[src/rtl/alu_muldiv_unit.sv]
// alu_muldiv_unit: iterative radix-2 multiply/divide for the RV32M op subset.
// Define ALU_MULDIV_FAST_MUL_EN for a single-cycle multiply product path.
module alu_muldiv_unit #(
  parameter int XLEN = 32,
  parameter int ITER = 32
) (
  input  logic            clk,
  input  logic            rst,
  input  logic            flush,
  input  logic            in_valid,
  output logic            in_ready,
  input  logic [5:0]      op,
  input  logic [XLEN-1:0] a,
  input  logic [XLEN-1:0] b,
  output logic            out_valid,
  input  logic            out_ready,
  output logic [XLEN-1:0] result,
  output logic            illegal,
  output logic            busy
);

  localparam int W  = XLEN;
  localparam int CW = $clog2(ITER);
  localparam logic [CW-1:0] LAST = CW'(ITER - 1);
  localparam logic [W-1:0]  MINV = {1'b1, {(W-1){1'b0}}};

  localparam logic [5:0] OP_MUL    = 6'h12;
  localparam logic [5:0] OP_MULH   = 6'h13;
  localparam logic [5:0] OP_MULHU  = 6'h14;
  localparam logic [5:0] OP_MULHSU = 6'h15;
  localparam logic [5:0] OP_DIV    = 6'h16;
  localparam logic [5:0] OP_DIVU   = 6'h17;
  localparam logic [5:0] OP_REM    = 6'h18;
  localparam logic [5:0] OP_REMU   = 6'h19;

  typedef enum logic [1:0] {
    IDLE,
    EXEC,
    FIXUP,
    DONE
  } state_t;

  state_t        state_q;
  logic [5:0]    op_q;
  logic          mul_q;
  logic          sa_q;
  logic          sb_q;
  logic [2*W-1:0] acc_q;
  logic [W-1:0]  mcd_q;
  logic [CW-1:0] cnt_q;
  logic          in_ready_q;
  logic          out_valid_q;
  logic          illegal_q;
  logic          busy_q;
  logic [W-1:0]  result_q;

  logic          legal;
  logic          is_mul;
  logic          sgn_a;
  logic          sgn_b;
  logic          b_zero;
  logic          ovf;
  logic          special;
  logic [W-1:0]  mag_a;
  logic [W-1:0]  mag_b;
  logic [W-1:0]  spec_res;

  always_comb begin
    legal  = 1'b1;
    is_mul = 1'b0;
    sgn_a  = 1'b0;
    sgn_b  = 1'b0;
    case (op)
      OP_MUL, OP_MULH: begin
        is_mul = 1'b1;
        sgn_a  = a[W-1];
        sgn_b  = b[W-1];
      end
      OP_MULHSU: begin
        is_mul = 1'b1;
        sgn_a  = a[W-1];
      end
      OP_MULHU: is_mul = 1'b1;
      OP_DIV, OP_REM: begin
        sgn_a = a[W-1];
        sgn_b = b[W-1];
      end
      OP_DIVU, OP_REMU: legal = 1'b1;
      default: legal = 1'b0;
    endcase
  end

  assign b_zero  = legal && !is_mul && (b == '0);
  assign ovf     = (op == OP_DIV || op == OP_REM)
                && (a == MINV) && (b == '1);
  assign special = !legal || b_zero || ovf;
  assign mag_a   = sgn_a ? -a : a;
  assign mag_b   = sgn_b ? -b : b;

  always_comb begin
    spec_res = '0;
    unique case (1'b1)
      !legal:  spec_res = '0;
      b_zero:  spec_res = (op == OP_DIV || op == OP_DIVU) ? '1 : a;
      ovf:     spec_res = (op == OP_DIV) ? MINV : '0;
      default: spec_res = '0;
    endcase
  end

`ifdef ALU_MULDIV_FAST_MUL_EN
  logic signed [2*W-1:0] fa;
  logic signed [2*W-1:0] fb;
  logic signed [2*W-1:0] fprod;
  assign fa    = {{W{sgn_a}}, a};
  assign fb    = {{W{sgn_b}}, b};
  assign fprod = fa * fb;
`endif

  // Shared engine: add for shift-add multiply, subtract for restoring divide
  logic [W:0]     lhs;
  logic [W:0]     rhs;
  logic [W+1:0]   sum;
  logic [2*W-1:0] acc_step;

  always_comb begin
    lhs = mul_q ? {1'b0, acc_q[2*W-1:W]} : acc_q[2*W-1:W-1];
    rhs = (mul_q && !acc_q[0]) ? '0 : {1'b0, mcd_q};
    sum = mul_q ? ({1'b0, lhs} + {1'b0, rhs})
                : ({1'b0, lhs} - {1'b0, rhs});
    if (mul_q)
      acc_step = {sum[W:0], acc_q[W-1:1]};
    else if (sum[W+1])
      acc_step = {acc_q[2*W-2:0], 1'b0};
    else
      acc_step = {sum[W-1:0], acc_q[W-2:0], 1'b1};
  end

  logic [2*W-1:0] prod;
  logic [W-1:0]   quo;
  logic [W-1:0]   rem;
  logic [W-1:0]   fix_res;

  always_comb begin
    prod = (sa_q ^ sb_q) ? -acc_q : acc_q;
    quo  = (sa_q ^ sb_q) ? -acc_q[W-1:0] : acc_q[W-1:0];
    rem  = sa_q ? -acc_q[2*W-1:W] : acc_q[2*W-1:W];
    case (op_q)
      OP_MUL:                       fix_res = prod[W-1:0];
      OP_MULH, OP_MULHU, OP_MULHSU: fix_res = prod[2*W-1:W];
      OP_DIV, OP_DIVU:              fix_res = quo;
      default:                      fix_res = rem;
    endcase
  end

  always_ff @(posedge clk) begin
    if (rst) begin
      state_q     <= IDLE;
      op_q        <= '0;
      mul_q       <= 1'b0;
      sa_q        <= 1'b0;
      sb_q        <= 1'b0;
      acc_q       <= '0;
      mcd_q       <= '0;
      cnt_q       <= '0;
      in_ready_q  <= 1'b1;
      out_valid_q <= 1'b0;
      illegal_q   <= 1'b0;
      busy_q      <= 1'b0;
      result_q    <= '0;
    end else begin
      unique case (state_q)
        IDLE: begin
          if (!flush && in_valid) begin
            op_q       <= op;
            mul_q      <= is_mul;
            sa_q       <= sgn_a;
            sb_q       <= sgn_b;
            cnt_q      <= '0;
            in_ready_q <= 1'b0;
            busy_q     <= 1'b1;
            illegal_q  <= !legal;
            if (special) begin
              state_q     <= DONE;
              result_q    <= spec_res;
              out_valid_q <= 1'b1;
`ifdef ALU_MULDIV_FAST_MUL_EN
            end else if (is_mul) begin
              state_q <= FIXUP;
              acc_q   <= fprod;
              sa_q    <= 1'b0;
              sb_q    <= 1'b0;
`endif
            end else begin
              state_q <= EXEC;
              mcd_q   <= is_mul ? mag_a : mag_b;
              acc_q   <= {{W{1'b0}}, is_mul ? mag_b : mag_a};
            end
          end
        end
        EXEC: begin
          if (flush) begin
            state_q    <= IDLE;
            in_ready_q <= 1'b1;
            busy_q     <= 1'b0;
          end else begin
            acc_q <= acc_step;
            cnt_q <= cnt_q + 1'b1;
            if (cnt_q == LAST)
              state_q <= FIXUP;
          end
        end
        FIXUP: begin
          if (flush) begin
            state_q    <= IDLE;
            in_ready_q <= 1'b1;
            busy_q     <= 1'b0;
          end else begin
            state_q     <= DONE;
            result_q    <= fix_res;
            out_valid_q <= 1'b1;
          end
        end
        DONE: begin
          if (flush || out_ready) begin
            state_q     <= IDLE;
            out_valid_q <= 1'b0;
            in_ready_q  <= 1'b1;
            busy_q      <= 1'b0;
          end
        end
      endcase
    end
  end

  assign in_ready  = in_ready_q;
  assign out_valid = out_valid_q;
  assign result    = result_q;
  assign illegal   = illegal_q;
  assign busy      = busy_q;

endmodule

[config.mk]
export PLATFORM = asap7
export DESIGN_NAME = alu_muldiv_unit
export DESIGN_NICKNAME = d
export VERILOG_FILES = /design/src/rtl/alu_muldiv_unit.sv
export SDC_FILE = /design/constraint.sdc
export NUM_CORES = 1
export LEC_CHECK = 0
export BUFFER_PORTS_ARGS = -buffer_cell BUFx2_ASAP7_75t_R
export CAP_MARGIN = 10
export CELL_PAD_IN_SITES_DETAIL_PLACEMENT = 1
export CELL_PAD_IN_SITES_GLOBAL_PLACEMENT = 2
export CORE_MARGIN = 1
export CORE_UTILIZATION = 37
export CORNER = TC
export DETAILED_ROUTE_END_ITERATION = 12
export PLACE_DENSITY_LB_ADDON = 0.3
export SETUP_SLACK_MARGIN = 50.0
export SYNTH_ARGS = -nofsm -noshare
export SYNTH_HDL_FRONTEND = slang
export SYNTH_SLANG_ARGS = --single-unit
export TNS_END_PERCENT = 1
[constraint.sdc]
# times in ps, capacitances in fF
create_clock -name clk -period 850 [get_ports clk]
set_clock_uncertainty 15 [all_clocks]
set_input_delay 85 -clock clk [delete_from_list [all_inputs] [get_ports clk]]
set_output_delay 85 -clock clk [all_outputs]
set_load 1 [all_outputs]
==> results.py, run 1 <==
metrics = {
    "floorplan": {
        "start_util": 0.3735,
        "fp.dieW_um": 28.94,
        "io_pins": 111,
        "dieArea_um2": 837.4,
        "die_h_um": 28.94,
        "rows": 99,
        "core_area_um2": 718.8,
    },
    "clocking": {
        "root_buffer": "BUFx8",
        "cts_setup_buffers": 0,
        "htree_num_levels": 4,
        "clkTransAtPathRegs_ps": 14,
        "cts-resized-gates": 0,
        "numCtsBuffers": 17,
        "clock-sinks": 148,
        "cts_buffer_depth": 2,
        "cts_hold_buffers": 0,
        "clk_latency_ps": 85,
        "cts_tree": "built",
    },
    "logic_synthesis": {
        "yosysWarnings": 1,
        "synth_flop_cell": "DFFHQNx1",
        "syn-num-nets": 2407,
        "syn_inst": 2330,
        "ys_ff_latch": 148,
        "syn_area_um2": 268.5,
        "yosysSeqAreaShare": 0.1607,
        "async_flop_share": 0,
        "synthDistinctLibCells": 49,
        "syn_avg_cell_area_um2": 0.1152,
    },
    "cells_and_area": {
        "nets": 2362,
        "fillCellCount": 4520,
        "drive_gt1_frac": 0.4027,
        "antenna_cells": 0,
        "synthToLayoutAreaGrowth_pct": 3.540,
    },
    "place": {
        "pre_cts_ws_ps": 60.97,
        "dp_hpwl_mm": 6.911,
        "port_buffers": 110,
        "place_congestion": 0.6229,
    },
    "power": {
        "pwr-share-comb": 0.590,
        "p_per_area_nw_per_um2": 4872,
        "intPower_uw": 796.0,
        "p_seq_frac": 0.216,
        "pwr-share-clk": 0.195,
        "leakage_nw": 265.2,
        "ir_worst_vdd_mv": 2.058,
        "swShare": 0.4121,
        "switchingPower_uw": 558.3,
    },
    "setup_path": {
        "worstSetupStartpointType": "register",
        "cpPeakStageDelay_ps": 93,
        "r2r-end": "acc_q[58]",
        "crit_fanout": 26,
        "worstRegToRegCells": 12,
        "arrival_ps": 840,
        "crit_path_top_delay_cell": "AND4x2",
        "cp-end-kind": "register",
        "critPathKind": "reg -> reg",
        "crit_path_cell_trace": "AND4x2 > AND4x1 > NOR2x1 > AOI211x1 > XNOR2x2 > OR3x1 > OR5x1 > OA21x2 > AO21x2 > NAND2x2 > AND4x1 > OA31x2",
        "r2r_slack_ps": 62,
        "r2r-start": "mcd_q[0]",
        "cp_data_required_time_ps": 902,
        "cp_common_cell": "AND4x1",
    },
    "global_route": {
        "grt_pass1_vias": 20150,
        "grt_max_degree": 134,
        "grt_pass1_wl_mm": 12.47,
        "grt_usage": 0.1227,
        "grt_remaining_overflow": 0,
    },
    "detailed_routing": {
        "viasPerCell": 9.011,
        "drt-initial-drc-count": 628,
        "drc": 0,
        "drtAntennaViolNets": 0,
        "wire_per_inst_um": 3.440,
        "vias": 22930,
        "wl_mm": 8.755,
        "firstDrtPassIters": 4,
    },
    "timing": {
        "setup_viol": 0,
        "tightestPinTransition_ps": 253.6,
        "rsz0062_at_grt": "true",
        "fin_crit_ps": 787.6,
        "fin_crit_sh": 0.9266,
        "setup-tns-final_ps": 0,
        "setup_ws_ps": 62.36,
        "relSlewSlack": 0.2074,
        "slew_violations": 0,
        "hold_violations": 0,
        "max_freq_mhz": 1270,
    },
    "run_status": {
        "status": "completed",
    },
    "min_path": {
        "hold_path_depth": 3,
        "hold_end": "state_q[0]",
        "holdCritStartpoint": "in_valid",
        "hold_class": "in -> reg",
    },
    "job": {
        "maxCapViolCount": 0,
    },
}
==> layer usage <==
layer  wire (µm)  global-route usage
M7             0                   0
M6             0                   0
M3          4287              0.2475
M5           117             0.01674
M2          3555              0.2947
M4           795             0.03603
==> power groups by stage <==
stage	sequential [mW]	clock, mW	combinational, mW
2_1_floorplan	0.278	0	0.705
3_3_place_gp	0.297	0	0.783
3_5_place_dp	0.298	0	0.789
4_1_cts	0.292	0.265	0.791
5_1_grt	0.294	0.272	0.829
6_report	0.292	0.264	0.799
==> cells by family (layout without fill, tap and decap cells) <==
family,after synthesis,in the layout,share of synthesized area
adder cells (fa/ha/maj),15,15,0.007874
flip-flops,148,148,0.1607
buffers and inverters,362,328,0.08286
AND/OR/NAND/NOR,795,796,0.2748
AO/OA/AOI/OAI,821,821,0.3609
XOR/XNOR,189,189,0.1129
==> layout make-up <==
class	instances	area, µm²	share of cell area
clock buffer	26	6.590	0.02370
inverter	166	7.334	0.02638
clock inverter	5	0.4520	0.001626
sequential	148	43.19	0.1553
tap	248	7.232	0.02601
timing repair buffer	131	10.03	0.03608
multi-input combinational	1821	203.2	0.7309
==> cells in the final DEF, fill, tap and decap left out, types with 5 or more instances in the layout <==
| master | instances |
|---|---|
| XNOR2x2 | 169 |
| AND5x1 | 28 |
| AO222x2 | 7 |
| AOI211x1 | 42 |
| OR2x2 | 97 |
| AO22x1 | 7 |
| AND4x1 | 69 |
| AO211x2 | 13 |
| AO31x2 | 8 |
| OAI22x1 | 12 |
| NOR2x1 | 64 |
| OA31x2 | 10 |
| BUFx2 | 114 |
| INVx1 | 163 |
| AOI21x1 | 45 |
| DFFHQNx1 | 147 |
| AO32x1 | 42 |
| OR3x1 | 114 |
| MAJx2 | 13 |
| NAND2x1 | 136 |
| OAI21x1 | 66 |
| BUFx3 | 19 |
| OA21x2 | 85 |
| AO221x1 | 44 |
| OR4x1 | 21 |
| BUFx16f | 16 |
| NAND3x1 | 11 |
| AO21x1 | 237 |
| OA211x2 | 177 |
| AOI221x1 | 9 |
| AO33x2 | 5 |
| AOI22x1 | 5 |
| AND3x1 | 92 |
| OR5x1 | 10 |
| XOR2x2 | 20 |
| AND2x2 | 142 |
| NOR3x1 | 6 |
==> worst max path at each step <==
stage	endpoint	slack, ps	start	cells after the start
2_1_floorplan	acc_q[58]	50	mul_q	25
3_3_place_gp	acc_q[58]	73	mcd_q[0]	12
3_5_place_dp	acc_q[58]	61	mcd_q[0]	12
4_1_cts	acc_q[58]	63	mcd_q[0]	12
5_1_grt	acc_q[51]	48	mcd_q[0]	12
6_report	acc_q[58]	62	mcd_q[0]	12
==> sequential cells by signal, indices dropped and copies added (netlist names) <==
signal     cells
mcd_q         32
sb_q           1
state_q        2
busy           1
op_q           6
acc_q         64
out_valid      1
mul_q          1
in_ready       1
cnt_q          5
result        32
sa_q           1
illegal        1
==> cell usage after synthesis, types with 6 or more instances <==
| library cell | count | area share |
|---|---|---|
| AND2x2 | 142 | 0.046 |
| BUFx2 | 181 | 0.049 |
| NAND3x1 | 11 | 0.0066 |
| MAJx2 | 13 | 0.0064 |
| OA31x2 | 10 | 0.0081 |
| OR2x2 | 97 | 0.032 |
| AOI221x1 | 9 | 0.0068 |
| INVx1 | 165 | 0.027 |
| NOR2x1 | 64 | 0.021 |
| AOI211x1 | 42 | 0.027 |
| OA211x2 | 177 | 0.077 |
| AO22x1 | 7 | 0.0034 |
| BUFx6f | 7 | 0.0038 |
| AO32x1 | 42 | 0.018 |
| OAI21x1 | 66 | 0.029 |
| BUFx3 | 6 | 0.0020 |
| AND3x1 | 92 | 0.030 |
| AND4x1 | 69 | 0.026 |
| AO21x1 | 237 | 0.077 |
| NOR3x1 | 6 | 0.0036 |
| NAND2x1 | 135 | 0.044 |
| AO222x2 | 7 | 0.0046 |
| AND5x1 | 28 | 0.012 |
| XNOR2x2 | 169 | 0.10 |
| OAI22x1 | 12 | 0.0065 |
| AO211x2 | 13 | 0.011 |
| OR3x1 | 114 | 0.037 |
| OA21x2 | 85 | 0.032 |
| AO221x1 | 44 | 0.024 |
| AOI21x1 | 45 | 0.020 |
| XOR2x2 | 20 | 0.012 |
| AO31x2 | 8 | 0.0070 |
| OR4x1 | 21 | 0.0080 |
| DFFHQNx1 | 148 | 0.16 |
| OR5x1 | 10 | 0.0043 |
==> through the flow <==
step / util / hold slack (ps) / total power [mW] / cell area (µm²) / instances
2_1_floorplan: - / 40.72 / 0.9827 / 268.6 / 2330
3_5_place_dp: 0.3768 / 42.55 / 1.087 / 270.9 / 2513
3_3_place_gp: 0.3768 / 42.60 / 1.081 / 270.9 / 2513
4_1_cts: 0.3866 / 12.40 / 1.348 / 277.9 / 2544
5_1_grt: 0.3868 / 13.39 / 1.395 / 278.0 / 2545
6_report: 0.3868 / 17.05 / 1.355 / 278.0 / 2545
==> critical path: cells and delay by family, from the launching register on <==
family | cells | cell delay, ps
and+or+nand+nor | 7 | 421
AOI/OAI and AO/OA | 4 | 171
DFF | 1 | 86
xor gates and xnor gates | 1 | 49
(Power assumes the default switching activity.)
==> run 2: changes to the inputs <==
--- a/config.mk
+++ b/config.mk
@@ -10,8 +10,9 @@
 export CELL_PAD_IN_SITES_DETAIL_PLACEMENT = 1
 export CELL_PAD_IN_SITES_GLOBAL_PLACEMENT = 2
 export CORE_MARGIN = 1
-export CORE_UTILIZATION = 37
+export CORE_UTILIZATION = 44
 export CORNER = TC
+export CTS_CLUSTER_SIZE = 10
 export DETAILED_ROUTE_END_ITERATION = 12
 export PLACE_DENSITY_LB_ADDON = 0.3
 export SETUP_SLACK_MARGIN = 50.0
==> constraint.sdc (replaced) <==
# times in ps, capacitances in fF
create_clock -name clk -period 980 [get_ports clk]
set_clock_uncertainty 15 [all_clocks]
set_input_delay 98 -clock clk [delete_from_list [all_inputs] [get_ports clk]]
set_output_delay 98 -clock clk [all_outputs]
set_load 1 [all_outputs]
==> run 2 against run 1 <==
The run now ends with max-slew violations unresolved. Maximum frequency decreased by 7.2%. Register-to-register slack improved by 69 ps. Critical path depth rose by 1. Clock-buffer cell count is 7 lower. Final cell count is 2.9% lower. Worst setup slack gained 69 ps. Global-route usage rose by 1.8 points. Via count grew 0.77%. Wire length is 3.4% lower. Final area decreased by 0.15%. Critical endpoint is now acc_q[35]. Largest cell class unchanged. Largest power group unchanged.
==> results.py, run 2 (same netlist as run 1, synthesis figures left out) <==
metrics = {
    "power": {
        "p_per_area_nw_per_um2": 4268,
        "ir_worst_vdd_mv": 1.693,
        "leakage_nw": 264.5,
    },
    "timing": {
        "relSlewSlack": -0.1903,
        "setup-tns-final_ps": 0,
        "rsz0062_at_grt": "false",
        "fin_crit_sh": 0.8664,
        "slew_violations": 64,
        "tightestPinTransition_ps": 380.9,
        "hold_violations": 0,
        "setup_viol": 0,
        "fin_crit_ps": 849.1,
        "max_freq_mhz": 1178,
    },
    "place": {
        "place_congestion": 0.6175,
        "placed_cell_area_um2": 268.3,
        "port_buffers": 110,
        "dp_hpwl_mm": 6.556,
    },
    "detailed_routing": {
        "routed.top_layer": "M7",
        "wl_mm": 8.461,
        "m4_length_um": 785,
        "firstDrtPassIters": 5,
        "dr_wl_m3_mm": 4.203,
        "vias": 23110,
        "wire_per_inst_um": 3.424,
        "drtAntennaViolNets": 0,
        "drt-initial-drc-count": 647,
        "drc": 0,
        "viasPerCell": 9.352,
        "wl_m2_mm": 3.287,
    },
    "floorplan": {
        "dieArea_um2": 713.1,
        "die_h_um": 26.70,
        "core_area_um2": 605.0,
        "io_pins": 111,
        "start_util": 0.4438,
        "rows": 91,
        "fp.dieW_um": 26.70,
    },
    "setup_path": {
        "r2r_slack_ps": 131,
        "r2r-start": "mul_q",
        "r2r-end": "acc_q[35]",
        "worstSetupStartpointType": "register",
        "critPathKind": "reg -> reg",
        "worstRegToRegCells": 13,
        "arrival_ps": 901,
        "cp_data_required_time_ps": 1032,
        "cp-end-kind": "register",
        "crit_fanout": 136,
    },
    "global_route": {
        "grt_pass1_vias": 20550,
        "grt_max_degree": 137,
        "grt_usage": 0.1407,
        "grt_pass1_wl_mm": 12.31,
        "grt_remaining_overflow": 0,
    },
    "cells_and_area": {
        "regMostFlops": "acc_q",
        "drive_gt1_frac": 0.4010,
        "final_cell_area_um2": 277.6,
        "synthToLayoutAreaGrowth_pct": 3.388,
        "largest_register_ffs": 64,
        "fillCellCount": 4023,
        "nets": 2353,
        "seq_area_um2": 43.19,
        "final_cell_mix": "AO21x1 (237), OA211x2 (177), XNOR2x2 (169), INVx1 (163), DFFHQNx1 (147)",
        "final_common_cell": "AO21x1",
        "multiInputGateArea_um2": 203.1,
        "antenna_cells": 0,
    },
    "clocking": {
        "cts_setup_buffers": 0,
        "cts-resized-gates": 0,
        "root_buffer": "BUFx8",
        "clock-sinks": 148,
        "htree_num_levels": 4,
        "cts_hold_buffers": 0,
        "cts_buffer_depth": 2,
        "numCtsBuffers": 17,
        "clk_latency_ps": 86,
        "clkTransAtPathRegs_ps": 14,
        "cts_tree": "built",
    },
    "run_status": {
        "violations": "max-slew violations",
        "status": "finished, violations left",
    },
    "min_path": {
        "hold_path_depth": 3,
        "holdCritStartpoint": "in_valid",
        "hold_class": "in -> reg",
        "hold_end": "state_q[0]",
    },
    "job": {
        "maxCapViolCount": 0,
    },
}
==> run 2: cell types whose count changed in the layout (fill, tap and decap cells not counted), sizes merged <==
cell     change
NAND2        -1
INV          -1
CKINVDC      +9
BUF         -15
==> run 2: routing by layer <==
layer  vias to the layer above  GRT usage
M3                        1364     0.2893
M7                           -   0.001891
M6                           4          0
M1                        8395          -
M5                           6    0.02587
M4                         138    0.03660
M2                       13200     0.3285
==> run 2: worst max-delay path by stage <==
stage / to / start / slack, ps / cells past startpoint
global placement: acc_q[41] / mcd_q[0] / 198 / 12
global route: acc_q[40] / mul_q / 144 / 13
floorplan: acc_q[58] / mul_q / 119 / 25
CTS: acc_q[41] / mcd_q[0] / 185 / 12
detailed placement: acc_q[41] / mcd_q[0] / 188 / 12
finish: acc_q[35] / mul_q / 131 / 13
==> run 2: worst max-delay path, cell delays in order, from the launching register on <==
cell and delay [ps]:
DFFHQNx3 75, BUFx6f 53, OR2x2 79, NOR2x1 15, AO221x1 35, AOI211x1 41, XNOR2x2 49, OR3x1 37
OR5x1 40, OA21x2 31, AO21x2 60, NAND2x2 92, AO211x2 59, AO32x1 24
==> run 2: layout make-up <==
type / count / share of cell area
repair buffers: 123 / 0.03361
clock inverters: 13 / 0.01224
multi-input cells: 1820 / 0.7316
well taps: 182 / 0.01912
inverters: 166 / 0.02642
flip-flops and latches: 148 / 0.1556
clock buffers: 19 / 0.02143
==> run 2: stage by stage <==
step	hold WS (ps)	cells	total power, mW	utilization	worst slack [ps]
final	29.07	2471	1.185	0.4588	130.9
after global routing	27.24	2471	1.217	0.4588	144.4
after CTS	25.94	2471	1.177	0.4588	185.2
after detailed placement	42.98	2439	0.9397	0.4434	188.3
after global placement	42.27	2439	0.9329	0.4434	198.0
after floorplan	40.72	2330	0.8517	-	118.6
==> run 2: power breakdown <==
part | switching [mW] | internal [mW]
sequential | 0.0337 | 0.220
clock | 0.101 | 0.139
combinational | 0.362 | 0.328
total | 0.498 | 0.687
==> run 3: changes to the inputs <==
--- a/config.mk
+++ b/config.mk
@@ -10,7 +10,7 @@
 export CELL_PAD_IN_SITES_DETAIL_PLACEMENT = 1
 export CELL_PAD_IN_SITES_GLOBAL_PLACEMENT = 2
 export CORE_MARGIN = 1
-export CORE_UTILIZATION = 44
+export CORE_UTILIZATION = 37
 export CORNER = TC
 export CTS_CLUSTER_SIZE = 10
 export DETAILED_ROUTE_END_ITERATION = 12
==> constraint.sdc (replaced) <==
# times in ps, capacitances in fF
create_clock -name clk -period 745 [get_ports clk]
set_clock_uncertainty 15 [all_clocks]
set_input_delay 74.5 -clock clk [delete_from_list [all_inputs] [get_ports clk]]
set_output_delay 74.5 -clock clk [all_outputs]
set_load 1 [all_outputs]
==> run 3 against run 2 <==
The run now ends clean. Register-to-register slack got worse by 71 ps. Sequential power rose by 31%. Combinational power rose by 34%. Final cell count rose by 3.8%. Maximum frequency rose by 24%. Sequential share of layout area fell by 0.27 points. Utilization fell by 6.6 points. Via count rose by 0.90%. Largest cell class unchanged.
==> results.py, run 3 (same netlist as run 1, synthesis figures left out) <==
metrics = {
    "run_status": {
        "status": "completed",
    },
    "timing": {
        "hold_violations": 0,
        "fin_crit_sh": 0.9197,
        "setup_ws_ps": 59.83,
        "max_freq_mhz": 1459,
        "tightestPinTransition_ps": 254.5,
        "relSlewSlack": 0.2046,
        "rsz0062_at_grt": "true",
        "setup_viol": 0,
        "setup-tns-final_ps": 0,
        "fin_crit_ps": 685.2,
        "slew_violations": 0,
    },
    "global_route": {
        "grt_max_degree": 82,
        "grt_pass1_vias": 20570,
        "grt_usage": 0.1251,
        "grt_pass1_wl_mm": 12.75,
        "grt_remaining_overflow": 0,
    },
    "floorplan": {
        "dieArea_um2": 837.4,
        "core_area_um2": 718.8,
        "start_util": 0.3735,
        "fp.dieW_um": 28.94,
        "rows": 99,
        "die_h_um": 28.94,
        "io_pins": 111,
    },
    "setup_path": {
        "cp-end-kind": "register",
        "arrival_ps": 735,
        "crit_path_top_delay_cell": "DFFHQNx1",
        "crit_family": "compound AO/OA/AOI/OAI gates",
        "worstSetupStartpointType": "register",
        "crit_fanout": 18,
        "path_buf_inv": 1,
        "crit_path_cell_trace": "AND4x1 > AO32x2 > AND5x1 > OA21x2 > AO21x1 > XNOR2x2 > OR5x1 > OA22x2 > NAND2x2 > BUFx3 > AO211x2 > AO32x1",
        "critPathKind": "reg -> reg",
        "cpPeakStageDelay_ps": 76,
        "cp_data_required_time_ps": 795,
    },
    "detailed_routing": {
        "drt-initial-drc-count": 722,
        "wire_per_inst_um": 3.469,
        "vias": 23320,
        "drtAntennaViolNets": 0,
        "drc": 0,
        "wl_mm": 8.901,
        "firstDrtPassIters": 4,
        "viasPerCell": 9.087,
    },
    "cells_and_area": {
        "fin_cells": 2566,
        "final_cell_area_um2": 282.4,
        "final_cell_mix": "AO21x1 (237), OA211x2 (177), XNOR2x2 (169), INVx1 (163), DFFHQNx1 (147)",
        "largest_register_ffs": 64,
        "fillCellCount": 4458,
        "final_common_cell": "AO21x1",
        "drive_gt1_frac": 0.4098,
        "synthToLayoutAreaGrowth_pct": 5.191,
        "regMostFlops": "acc_q",
        "nets": 2382,
        "antenna_cells": 0,
    },
    "place": {
        "pre_cts_ws_ps": 64.61,
        "dp_hpwl_mm": 7.133,
        "placed_cell_area_um2": 272.6,
        "place_congestion": 0.6219,
        "port_buffers": 110,
        "dp_cells": 2533,
    },
    "clocking": {
        "clkTransAtPathRegs_ps": 14,
        "clk_latency_ps": 84,
        "cts_tree": "built",
        "clock-sinks": 148,
        "numCtsBuffers": 17,
        "cts_buffer_depth": 2,
        "htree_num_levels": 4,
        "root_buffer": "BUFx8",
    },
    "power": {
        "leakage_nw": 271.3,
        "ir_worst_vdd_mv": 2.474,
        "p_per_area_nw_per_um2": 5681,
        "fin_total_pwr_mw": 1.605,
    },
    "job": {
        "maxCapViolCount": 0,
    },
    "min_path": {
        "hold_class": "in -> reg",
    },
}
## run 3: cell count changes in the layout (fill, tap and decap cells not counted), moves of 2 or more
cell          change
BUFx2             +2
BUFx24            +3
BUFx3            +28
CKINVDCx5p33      -3
CKINVDCx6p67      -2
INVx5             +2
## run 3: repair_timing
item,in CTS,in global routing
hold endpoints to repair,1,0
hold buffers,1,0
setup buffers,0,0
gates resized for setup,0,5
setup endpoints to repair,0,9
## run 3: final cells by class
class                      count  area, µm²  share of cell area
clock buffer                  23      7.334             0.02597
clock inverter                 9      2.056            0.007279
inverter                     166      7.348             0.02602
multi-input combinational   1820      203.4              0.7203
sequential                   148      43.19              0.1529
tap                          248      7.232             0.02560
timing repair buffer         152      11.85             0.04197
## run 3: final timing paths
check / depth (start not counted) / end / slack [ps] / start
worst max-delay path: 12 / acc_q[40] / 60 / mcd_q[7]
worst min-delay path: 2 / op_q[5] / 8 / op[5]
worst max register to register: 12 / acc_q[40] / 60 / mcd_q[7]
worst min register to register: 1 / cnt_q[3] / 43 / cnt_q[3]
## run 3: worst register-to-register path: stages, from the launching register on
cell and delay [ps]:
DFFHQNx1 76, AND4x1 60, AO32x2 67, AND5x1 71, OA21x2 27, AO21x1 25
XNOR2x2 45, OR5x1 53, OA22x2 54, NAND2x2 41, BUFx3 47, AO211x2 61
AO32x1 24
## run 3: layer usage
layer  up-vias  wire length (µm)  GRT usage  share of wire
M5           2               168    0.02109          0.019
M7           -                 1          0        0.00011
M4         143               797    0.02750          0.090
M2       13350              3637     0.3086           0.41
M3        1367              4296     0.2495           0.48
M1        8453                 -          -              -
M6           2                 0          0              0
## run 3: stage by stage
step	utilization	hold slack, ps
6_report	0.3929	8.047
5_1_grt	0.3929	5.366
4_1_cts	0.3924	0.2349
3_5_place_dp	0.3793	42.81
3_3_place_gp	0.3793	42.80
2_1_floorplan	-	40.72
## run 3: power breakdown
part	internal, mW	switching (mW)
Sequential	0.290	0.0428
Combinational	0.437	0.486
Clock	0.221	0.128
